--- src/rtl/pic_irq_controller_if.sv ---
// rtl/pic_irq_controller_if.sv - register port and CPU acknowledge/EOI bundle for pic_irq_controller
interface pic_irq_controller_if #(
  parameter int NUM_IRQ  = 16,
  parameter int ID_W     = 4,
  parameter int VECTOR_W = 8
);
  logic                cfg_we;
  logic [2:0]          cfg_addr;
  logic [NUM_IRQ-1:0]  cfg_wdata;
  logic [NUM_IRQ-1:0]  cfg_rdata;
  logic                int_req;
  logic                int_ack;
  logic                eoi_valid;
  logic                eoi_specific;
  logic [ID_W-1:0]     eoi_id;
  logic [VECTOR_W-1:0] vector;
  logic                vector_valid;
  logic                spurious;

  modport master (
    output cfg_we, cfg_addr, cfg_wdata, int_ack, eoi_valid, eoi_specific, eoi_id,
    input  cfg_rdata, int_req, vector, vector_valid, spurious
  );

  modport slave (
    input  cfg_we, cfg_addr, cfg_wdata, int_ack, eoi_valid, eoi_specific, eoi_id,
    output cfg_rdata, int_req, vector, vector_valid, spurious
  );
endinterface

--- src/rtl/pic_irq_controller.sv ---
// rtl/pic_irq_controller.sv - parametrised 8259A-style controller with fully nested fixed/rotating priority
module pic_irq_controller #(
  parameter int                  NUM_IRQ     = 16,
  parameter int                  ID_W        = 4,
  parameter int                  VECTOR_W    = 8,
  parameter logic [VECTOR_W-1:0] VECTOR_BASE = 8'h20
) (
  input  logic               clock,
  input  logic               reset_n,
  input  logic [NUM_IRQ-1:0] irq_in,
  pic_irq_controller_if.slave bus
);
  localparam logic [VECTOR_W-1:0] SPUR_VEC = VECTOR_BASE + VECTOR_W'(NUM_IRQ - 1);

  logic [NUM_IRQ-1:0] sync1, sync2, sync3;
  logic [NUM_IRQ-1:0] imr, trig, irr, isr;
  logic               rotate_en, auto_eoi;
  logic [ID_W-1:0]    ptr;

  logic [NUM_IRQ-1:0] pend, win_mask, eoi_mask, trig_fall, irr_n, isr_n;
  logic [ID_W-1:0]    idx, win_id, isr_id, eoi_ch, ptr_n;
  int                 win_pos, isr_pos;
  logic               win_valid, eoi_hit, ack_hit;

  // Index 'off' places after 'base' in the circular channel order.
  function automatic logic [ID_W-1:0] wrap_inc(input logic [ID_W-1:0] base, input int off);
    int s;
    s = int'(base) + off;
    if (s >= NUM_IRQ) s = s - NUM_IRQ;
    return ID_W'(s);
  endfunction

  // Scanning from lowest to highest priority leaves the highest-priority hit in place.
  always_comb begin
    pend    = irr & ~imr;
    idx     = '0;
    win_id  = '0;
    isr_id  = '0;
    win_pos = NUM_IRQ;
    isr_pos = NUM_IRQ;
    for (int j = NUM_IRQ - 1; j >= 0; j--) begin
      idx = wrap_inc(ptr, j);
      if (pend[idx]) begin
        win_id  = idx;
        win_pos = j;
      end
      if (isr[idx]) begin
        isr_id  = idx;
        isr_pos = j;
      end
    end
    win_valid = (win_pos < isr_pos);
  end

  always_comb begin
    eoi_hit = 1'b0;
    eoi_ch  = '0;
    if (bus.eoi_valid) begin
      if (bus.eoi_specific) begin
        if (int'(bus.eoi_id) < NUM_IRQ && isr[bus.eoi_id]) begin
          eoi_hit = 1'b1;
          eoi_ch  = bus.eoi_id;
        end
      end else if (isr_pos < NUM_IRQ) begin
        eoi_hit = 1'b1;
        eoi_ch  = isr_id;
      end
    end

    ack_hit  = bus.int_ack && win_valid;
    win_mask = '0;
    win_mask[win_id] = 1'b1;
    eoi_mask = '0;
    eoi_mask[eoi_ch] = 1'b1;

    // EOI clears against the pre-ack ISR, then the ack set is OR-ed on top.
    isr_n = (isr & ~(eoi_hit ? eoi_mask : '0)) | ((ack_hit && !auto_eoi) ? win_mask : '0);

    trig_fall = (bus.cfg_we && bus.cfg_addr == 3'd1) ? (trig & ~bus.cfg_wdata) : '0;
    irr_n = (trig & sync2)
          | (~trig & ((irr & ~(ack_hit ? win_mask : '0)) | (sync2 & ~sync3)));
    irr_n = irr_n & ~trig_fall;

    ptr_n = ptr;
    if (ack_hit && auto_eoi && rotate_en) ptr_n = wrap_inc(win_id, 1);
    if (eoi_hit && rotate_en) ptr_n = wrap_inc(eoi_ch, 1);
  end

  always_comb begin
    bus.cfg_rdata = '0;
    case (bus.cfg_addr)
      3'd0:    bus.cfg_rdata = imr;
      3'd1:    bus.cfg_rdata = trig;
      3'd2:    bus.cfg_rdata[1:0] = {auto_eoi, rotate_en};
      3'd3:    bus.cfg_rdata = irr;
      3'd4:    bus.cfg_rdata = isr;
      default: bus.cfg_rdata = '0;
    endcase
  end

  always_ff @(posedge clock or negedge reset_n) begin
    if (!reset_n) begin
      sync1            <= '0;
      sync2            <= '0;
      sync3            <= '0;
      imr              <= '1;
      trig             <= '0;
      irr              <= '0;
      isr              <= '0;
      rotate_en        <= 1'b0;
      auto_eoi         <= 1'b0;
      ptr              <= '0;
      bus.int_req      <= 1'b0;
      bus.vector       <= '0;
      bus.vector_valid <= 1'b0;
      bus.spurious     <= 1'b0;
    end else begin
      sync1 <= irq_in;
      sync2 <= sync1;
      sync3 <= sync2;
      irr   <= irr_n;
      isr   <= isr_n;
      ptr   <= ptr_n;
      bus.int_req <= win_valid;
      if (bus.cfg_we) begin
        case (bus.cfg_addr)
          3'd0:    imr <= bus.cfg_wdata;
          3'd1:    trig <= bus.cfg_wdata;
          3'd2:    {auto_eoi, rotate_en} <= bus.cfg_wdata[1:0];
          default: ;
        endcase
      end
      bus.vector_valid <= bus.int_ack;
      bus.spurious     <= bus.int_ack && !win_valid;
      if (bus.int_ack) bus.vector <= ack_hit ? (VECTOR_BASE + VECTOR_W'(win_id)) : SPUR_VEC;
    end
  end
endmodule

--- src/flat_wrapper.sv ---
// flat-port wrapper written by rule: the top's interface ports become plain ports
module pic_irq_controller_flat 
#(
  parameter int                  NUM_IRQ     = 16,
  parameter int                  ID_W        = 4,
  parameter int                  VECTOR_W    = 8,
  parameter logic [VECTOR_W-1:0] VECTOR_BASE = 8'h20
)
  (clock, reset_n, irq_in, bus_cfg_we, bus_cfg_addr, bus_cfg_wdata, bus_int_ack, bus_eoi_valid, bus_eoi_specific, bus_eoi_id, bus_cfg_rdata, bus_int_req, bus_vector, bus_vector_valid, bus_spurious);
  pic_irq_controller_if #(.NUM_IRQ(NUM_IRQ), .ID_W(ID_W), .VECTOR_W(VECTOR_W)) bus_i ();
  input  logic clock;
  input  logic reset_n;
  input  logic [NUM_IRQ-1:0] irq_in;
  input wire logic [$bits(bus_i.cfg_we)-1:0] bus_cfg_we;
  input wire logic [$bits(bus_i.cfg_addr)-1:0] bus_cfg_addr;
  input wire logic [$bits(bus_i.cfg_wdata)-1:0] bus_cfg_wdata;
  input wire logic [$bits(bus_i.int_ack)-1:0] bus_int_ack;
  input wire logic [$bits(bus_i.eoi_valid)-1:0] bus_eoi_valid;
  input wire logic [$bits(bus_i.eoi_specific)-1:0] bus_eoi_specific;
  input wire logic [$bits(bus_i.eoi_id)-1:0] bus_eoi_id;
  output wire logic [$bits(bus_i.cfg_rdata)-1:0] bus_cfg_rdata;
  output wire logic [$bits(bus_i.int_req)-1:0] bus_int_req;
  output wire logic [$bits(bus_i.vector)-1:0] bus_vector;
  output wire logic [$bits(bus_i.vector_valid)-1:0] bus_vector_valid;
  output wire logic [$bits(bus_i.spurious)-1:0] bus_spurious;
  assign bus_i.cfg_we = bus_cfg_we;
  assign bus_i.cfg_addr = bus_cfg_addr;
  assign bus_i.cfg_wdata = bus_cfg_wdata;
  assign bus_i.int_ack = bus_int_ack;
  assign bus_i.eoi_valid = bus_eoi_valid;
  assign bus_i.eoi_specific = bus_eoi_specific;
  assign bus_i.eoi_id = bus_eoi_id;
  assign bus_cfg_rdata = bus_i.cfg_rdata;
  assign bus_int_req = bus_i.int_req;
  assign bus_vector = bus_i.vector;
  assign bus_vector_valid = bus_i.vector_valid;
  assign bus_spurious = bus_i.spurious;
  pic_irq_controller #(.NUM_IRQ(NUM_IRQ), .ID_W(ID_W), .VECTOR_W(VECTOR_W), .VECTOR_BASE(VECTOR_BASE)) u_core (.clock(clock), .reset_n(reset_n), .irq_in(irq_in), .bus(bus_i));
endmodule
--- config.mk ---
export PLATFORM = asap7
export DESIGN_NAME = pic_irq_controller_flat
export DESIGN_NICKNAME = d
export VERILOG_FILES = /design/src/rtl/pic_irq_controller_if.sv /design/src/rtl/pic_irq_controller.sv /design/src/flat_wrapper.sv
export SDC_FILE = /design/constraint.sdc
export NUM_CORES = 1
export LEC_CHECK = 0
export BUFFER_PORTS_ARGS = -buffer_cell BUFx4_ASAP7_75t_R
export CAP_MARGIN = 20
export CORE_UTILIZATION = 65
export CORNER = BC
export DETAILED_ROUTE_END_ITERATION = 8
export GPL_ROUTABILITY_DRIVEN = 0
export HOLD_SLACK_MARGIN = 12.0
export PLACE_DENSITY = 0.86
export REMOVE_ABC_BUFFERS = 1
export SYNTH_ARGS = -nofsm -noshare
export SYNTH_HDL_FRONTEND = slang
export SYNTH_SLANG_ARGS = --single-unit
--- constraint.sdc ---
# times in ps, capacitances in fF
create_clock -name clock -period 960 [get_ports clock]
set_clock_uncertainty 15 [all_clocks]
set_input_delay 96 -clock clock [delete_from_list [all_inputs] [get_ports clock]]
set_output_delay 96 -clock clock [all_outputs]
set_load 5 [all_outputs]
==> results_dict.tcl, run 1 <==
set metrics [dict create \
    slew_headroom_pct 23.6 \
    grt_pass1_wl_um 6720 \
    synth_seq_cells 126 \
    layout_commonest_cell "OR3x1" \
    cts_hold_buf 0 \
    drtIter0Drc 615 \
    cts_tree "built" \
    fin_nets 1543 \
    remaining_drc_errors 0 \
    drt-vias-per-instance 8.94 \
    gr-usage-all-layers_pct 16.4 \
    worst-slew-pin-transition_ps 244 \
    avgRoutedWirePerCell_um 2.77 \
    rows 58 \
    final_hold_viol_count 0 \
    numCtsBuffers 17 \
    setup_violations 0 \
    gr-total-overflow 0 \
    htreeDepth 4 \
    die_x_um 18.0 \
    grt_pass1_vias 12500 \
    rsz0062_at_grt "no" \
    firstDrtPassIters 6 \
    post-route-util_pct 72.9 \
    crit_path_max_fanout 54 \
    portBuffers 68 \
    fmax_mhz 1630 \
    synthArstFlopShare_pct 100 \
    diodes 0 \
    vias 14500 \
    tns_ps 0 \
    clk_latency_ps 66 \
    synth.distinct_cells 50 \
    synth-main-ff-cell "DFFASRHQNx1" \
    die-area_um2 324 \
    fillers 1311 \
    place_inst 1595 \
    timing.final.crit_share_pct 63.9 \
    cp-start-kind "register" \
    wl_um 4510 \
    status "finished, final reports clean" \
    area_growth_syn_to_layout_pct 9.19 \
    synth-warning-count 1 \
    start_util_pct 66.8 \
    core_um2 249 \
    cts_root_buf "BUFx4" \
    clkSinkCount 126 \
    min_period_ps 614 \
    netlist_instances 1349 \
    dp_hpwl_um 3420 \
    report.final.slew_viol_count 0 \
    hold_class "reg -> reg" \
    post_cts_resized 0 \
    io_pins 72 \
    cts.clk_slew.worst_paths_ps 16 \
    multiInputGateArea_um2 107 \
    cap_violations 0 \
    clockBufferDepth 2 \
    worst_setup_path_end_kind "register" \
    crit_arrival_ps 653 \
    drive_gt1_share_pct 28.9 \
    cp.required_ps 999 \
    synth_area_um2 167 \
    fin_cells 1627 \
    critical_path_class "reg -> reg" \
    layout_common_cells "134 x OR3x1, 128 x INVx1, 126 x DFFASRHQNx1, 126 x TIEHIx1, 107 x AND3x1" \
    die_y_um 18.0 \
    syn_avg_cell_area_um2 0.123 \
    seq_area_um2 47.8 \
    grt_start_max_net_pins 76 \
    post-cts-setup-buffers 0 \
    ant_nets 0 \
    seq_area_frac_synth_pct 28.7 \
]
[metrics by stage]
stage / hold slack [ps] / cell area, um^2 / setup WS, ps
after CTS: 13.2 / 182 / 362
final: 12.5 / 182 / 346
after detailed placement: 16.1 / 177 / 363
after floorplan: 15.8 / 166 / 287
after global placement: 15.9 / 177 / 372
after global routing: 13.2 / 182 / 340
[final timing paths]
| kind | from | end | slack [ps] | depth (start not counted) |
|---|---|---|---|---|
| min in group asynchronous | reset_n | u_core.bus.vector[3] | 28 | 1 |
| min | u_core.sync1[8] | u_core.sync2[8] | 13 | 1 |
| max | u_core.ptr[0] | u_core.ptr[2] | 346 | 14 |
| max in group asynchronous | reset_n | u_core.imr[13] | 779 | 1 |
| max reg2reg | u_core.ptr[0] | u_core.ptr[2] | 346 | 14 |
| min reg2reg | u_core.sync1[8] | u_core.sync2[8] | 13 | 1 |
[cell type report]
class	count	area share (%)
Tap cell	116	1.86
Clock inverter	13	0.810
Multi-Input combinational cell	1022	58.8
Timing Repair Buffer	72	4.01
Tie cell	129	3.10
Sequential cell	126	26.3
Inverter	130	3.15
Clock buffer	19	2.02
[cells in the mapped netlist, drive strengths merged, types with 19 or more instances]
library cell	number	area (um^2)
OA21	94	9.59
AO21	103	9.03
NAND2	99	8.78
BUF	69	6.07
OR2	38	3.32
DFFASRHQN	126	47.8
OR3	134	11.7
OA211	75	8.75
AND4	28	2.87
INV	130	5.73
AND3	107	9.36
AO221	26	3.79
NOR2	40	3.56
AOI21	22	2.57
OR4	28	2.87
OAI21	19	2.22
AND2	64	5.66
XNOR2	21	3.37
[flip-flops by register name, summed over array words and instances, names as in the netlist, 4 cells and up]
| name | cells |
|---|---|
| u_core.sync2 | 16 |
| u_core.trig | 16 |
| u_core.isr | 16 |
| u_core.sync1 | 16 |
| u_core.sync3 | 16 |
| u_core.bus.vector | 5 |
| u_core.irr | 16 |
| u_core.ptr | 4 |
| u_core.imr | 16 |
[cells by family after synthesis]
group                     count (synthesis)  synth area share, %
other                                     2               0.0525
xor gates and xnor gates                 26                 2.51
buffers and inverters                   199                 7.08
DFF                                     126                 28.7
AOI/OAI and AO/OA                       425                 29.9
and+or+nand+nor                         571                 31.8
[routing by layer]
| metal | up-vias | track usage [%] | wire, um |
|---|---|---|---|
| M6 | 0 | 0 | 5 |
| M5 | 4 | 4.00 | 163 |
| M2 | 7673 | 37.0 | 1310 |
| M1 | 5095 | - | - |
| M3 | 1585 | 34.6 | 2250 |
| M7 | - | 0 | 0 |
| M4 | 187 | 4.71 | 781 |
[worst max-delay path, cell delays in order (launching register included)]
cell         delay (ps)
DFFASRHQNx1          76
BUFx3                49
INVx3                57
OA211x2              59
OR3x1                24
OA211x2              32
OR4x1                39
OR5x1                40
OR3x1                29
AND4x2               33
OR2x2                25
AO21x1               17
AO22x1               25
XNOR2x2              22
AO21x1               13
Power of run 1 is left out: the tool's default activity adds up to more than one toggle a clock period on the data nets, which glitch-free logic cannot reach.
==> run 2, diff against run 1 <==
- CORE_UTILIZATION: 65 -> 63
- PLACE_DENSITY: 0.86 -> 0.84
- clock period: 960 -> 570 ps (I/O delays scaled with it)
==> results_dict.tcl, run 2 (synthesis results as in run 1) <==
set metrics [dict create \
    status "finished, final reports clean" \
    start_util_pct 64.5 \
    rows 59 \
    layout_commonest_cell "OR3x1" \
    critical_path_class "reg -> reg" \
    layout_common_cells "134 x OR3x1, 128 x INVx1, 126 x DFFASRHQNx1, 126 x TIEHIx1, 107 x AND3x1" \
    diodes 0 \
    place_inst 1610 \
    die_x_um 18.3 \
    gr-total-overflow 0 \
    worst_setup_path_end_kind "register" \
    post-route-util_pct 73.9 \
    min_period_ps 515 \
    area_growth_syn_to_layout_pct 14.5 \
    grt_pass1_vias 13000 \
    fmax_mhz 1940 \
    clockBufferDepth 2 \
    hold_class "reg -> reg" \
    numCtsBuffers 17 \
    die-area_um2 333 \
    cts_root_buf "BUFx4" \
    remaining_drc_errors 0 \
    clkSinkCount 126 \
    ant_nets 0 \
    cp_slowest_stage_delay_ps 67 \
    crit_chain "BUFx3 > OA211x2 > OR3x1 > OA211x2 > OR4x1 > OR5x1 > OR3x1 > AND4x2 > OR2x2 > AO21x1 > AO22x1 > XNOR2x2 > AO21x1" \
    grt_start_max_net_pins 64 \
    slew_headroom_pct 42.9 \
    core_um2 258 \
    grt_pass1_wl_um 7120 \
    setup_violations 0 \
    crit_path_max_fanout 34 \
    drtIter0Drc 589 \
    fin_ws_ps 55.1 \
    cts.clk_slew.worst_paths_ps 16 \
    critPathSlowestCell "DFFASRHQNx1" \
    report.final.slew_viol_count 0 \
    vias 15100 \
    io_pins 72 \
    dp_hpwl_um 3490 \
    rsz0062_at_grt "no" \
    drive_gt1_share_pct 33.3 \
    timing.final.crit_share_pct 90.3 \
    post_cts_resized 0 \
    cp.required_ps 602 \
    clk_latency_ps 67 \
    firstDrtPassIters 4 \
    crit_arrival_ps 547 \
    htreeDepth 4 \
    worst-slew-pin-transition_ps 183 \
    portBuffers 68 \
    die_y_um 18.3 \
    drt-vias-per-instance 8.74 \
    cts_tree "built" \
    cap_violations 0 \
    gr-usage-all-layers_pct 16.6 \
    cp-start-kind "register" \
    fin_cells 1730 \
    avgRoutedWirePerCell_um 2.76 \
    wl_um 4780 \
    final_hold_viol_count 0 \
    fin_nets 1644 \
    dp_slack_ps 73.7 \
]
run 2: changes by cell type in the layout (fill, tap and decap cells not counted), moves of 2 or more:
cell / before / now
BUFx6f: 0 / 3
INVx4: 3 / 1
BUFx2: 1 / 88
BUFx3: 4 / 14
CKINVDCx5p33: 0 / 5
run 2: metal layers:
layer  track usage (%)  wire length [um]
M2                36.4              1370
M3                35.9              2450
M4                5.00               819
M5                3.51               138
M6                   0                 1
M7                   0                 0
run 2: cell type report:
| class | count | area (um^2) |
|---|---|---|
| clock buffers | 18 | 3.54 |
| fillers | 1248 | 67.3 |
| flip-flops and latches | 126 | 47.8 |
| tie cells | 129 | 5.64 |
| clock inverters | 14 | 2.73 |
| multi-input cells | 1022 | 107 |
| well taps | 118 | 3.44 |
| inverters | 130 | 5.73 |
| repair buffers | 173 | 15.0 |
run 2: repair_timing:
action,4_1_cts,5_1_grt
setup buffers,0,0
hold buffers,87,1
endpoints found under the hold margin,74,1
run 2: worst max-delay path: cells and delay by family, from the launching register on:
kind / cells / cell delay (ps)
xor+xnor: 1 / 22
compound gates: 5 / 142
simple gates: 6 / 190
buf+inv: 1 / 36
flops: 1 / 67
run 2: final timing paths:
check,start,end,slack (ps),cells past startpoint
setup / recovery,u_core.ptr[0],u_core.ptr[2],55,13
hold / removal,u_core.sync2[12],u_core.sync3[12],13,1
setup reg to reg,u_core.ptr[0],u_core.ptr[2],55,13
hold reg to reg,u_core.sync2[12],u_core.sync3[12],13,1
max in group asynchronous,reset_n,u_core.sync2[12],416,4
min in group asynchronous,reset_n,u_core.irr[1],14,3
run 2: metrics by stage:
step | setup TNS, ps | area, um^2 | hold slack [ps]
after global placement | 0 | 178 | 15.9
after CTS | 0 | 191 | 13.9
after floorplan | -3705 | 166 | 15.8
after global routing | 0 | 191 | 12.4
final | 0 | 191 | 12.8
after detailed placement | 0 | 178 | 16.2
Power of run 2 is left out for the same reason.
==> run 3, diff against run 2 <==
- CORE_UTILIZATION: 63 -> 45
- PLACE_DENSITY: 0.84 -> unset
- clock period: 570 -> 520 ps (I/O delays scaled with it)
==> results_dict.tcl, run 3 (synthesis results as in run 1) <==
set metrics [dict create \
    cap_violations 0 \
    final_hold_viol_count 0 \
    slew_headroom_pct 25.9 \
    cp-start-kind "register" \
    fmax_mhz 1980 \
    hold_class "reg -> reg" \
    drtIter0Drc 422 \
    crit_arrival_ps 538 \
    vias 15100 \
    seq_area_um2 47.8 \
    dp_hpwl_um 3890 \
    start_util_pct 46.0 \
    wl_um 5090 \
    cts_tree "built" \
    report.final.slew_viol_count 0 \
    cts_hold_buf 102 \
    die_y_um 21.2 \
    post_cts_resized 0 \
    gr-usage-all-layers_pct 13.4 \
    diodes 0 \
    status "finished, final reports clean" \
    cp.required_ps 553 \
    critical_path_class "reg -> reg" \
    crit_path_max_fanout 27 \
    post-cts-setup-buffers 0 \
    min_period_ps 504 \
    remaining_drc_errors 0 \
    area_growth_syn_to_layout_pct 15.4 \
    cts.clk_slew.worst_paths_ps 12 \
    avgRoutedWirePerCell_um 2.87 \
    fillers 1980 \
    timing.final.crit_share_pct 97.0 \
    portBuffers 68 \
    die-area_um2 451 \
    die_x_um 21.2 \
    htreeDepth 4 \
    rows 70 \
    firstDrtPassIters 4 \
    grt_pass1_wl_um 7480 \
    gr-total-overflow 0 \
    multiInputGateArea_um2 107 \
    cts_root_buf "BUFx4" \
    numCtsBuffers 17 \
    clockBufferDepth 2 \
    worst_setup_path_end_kind "register" \
    grt_start_max_net_pins 102 \
    setup_violations 0 \
    worst-slew-pin-transition_ps 237 \
    io_pins 72 \
    clk_latency_ps 67 \
    core_um2 362 \
    layout_common_cells "134 x OR3x1, 128 x INVx1, 126 x DFFASRHQNx1, 126 x TIEHIx1, 107 x AND3x1" \
    hold_ws_ps 11.7 \
    grt_pass1_vias 13000 \
    drive_gt1_share_pct 34.2 \
    rsz0062_at_grt "no" \
    ant_nets 0 \
    layout_commonest_cell "OR3x1" \
    drt-vias-per-instance 8.48 \
    fin_nets 1667 \
    clkSinkCount 126 \
]
-- run 3: per-layer routing --
layer,wire (um),GRT usage (%),vias up
M1,-,-,5342
M2,1870,32.1,8346
M3,2480,27.0,1246
M4,621,3.53,114
M5,112,2.54,4
M6,5,0,0
M7,0,0,-
-- run 3: path summary, 6_finish.rpt --
| check | from | to | slack (ps) | cells after the start |
|---|---|---|---|---|
| min in group asynchronous | reset_n | u_core.sync3[0] | 29 | 3 |
| hold / removal | u_core.sync1[15] | u_core.sync2[15] | 12 | 1 |
| hold reg to reg | u_core.sync1[15] | u_core.sync2[15] | 12 | 1 |
| setup reg to reg | u_core.ptr[2] | u_core.irr[4] | 16 | 13 |
| max in group asynchronous | reset_n | u_core.trig[6] | 331 | 4 |
| setup / recovery | u_core.ptr[2] | u_core.irr[4] | 16 | 13 |
-- run 3: layout make-up --
class                      count  area share [%]
clock buffer                  24            2.37
sequential                   126            24.8
clock inverter                 7           0.311
inverter                     130            2.98
tie                          129            2.93
multi-input combinational   1022            55.6
timing repair buffer         196            8.83
tap                          140            2.12
-- run 3: worst max-delay path, cell delays in order (launching register included) --
cell and delay (ps):
DFFASRHQNx1 49, BUFx6f 22, BUFx3 34, AND4x1 17, OR4x1 41, AND2x2 22
OR3x1 35, OR3x1 25, OA22x2 18, OA211x2 25, OA31x2 18, OA31x2 32
NAND2x1 53, OA31x2 35
-- run 3: through the flow --
step,worst slack (ps),cells,utilization (%),setup TNS [ps],area [um^2]
2_1_floorplan,-153,1407,-,-5805,166
3_3_place_gp,42.6,1640,49.6,0,180
3_5_place_dp,37.0,1640,49.6,0,180
4_1_cts,33.7,1773,53.1,0,192
5_1_grt,12.6,1774,53.1,0,192
6_report,15.9,1774,53.1,0,192
Power of run 3 is left out for the same reason.
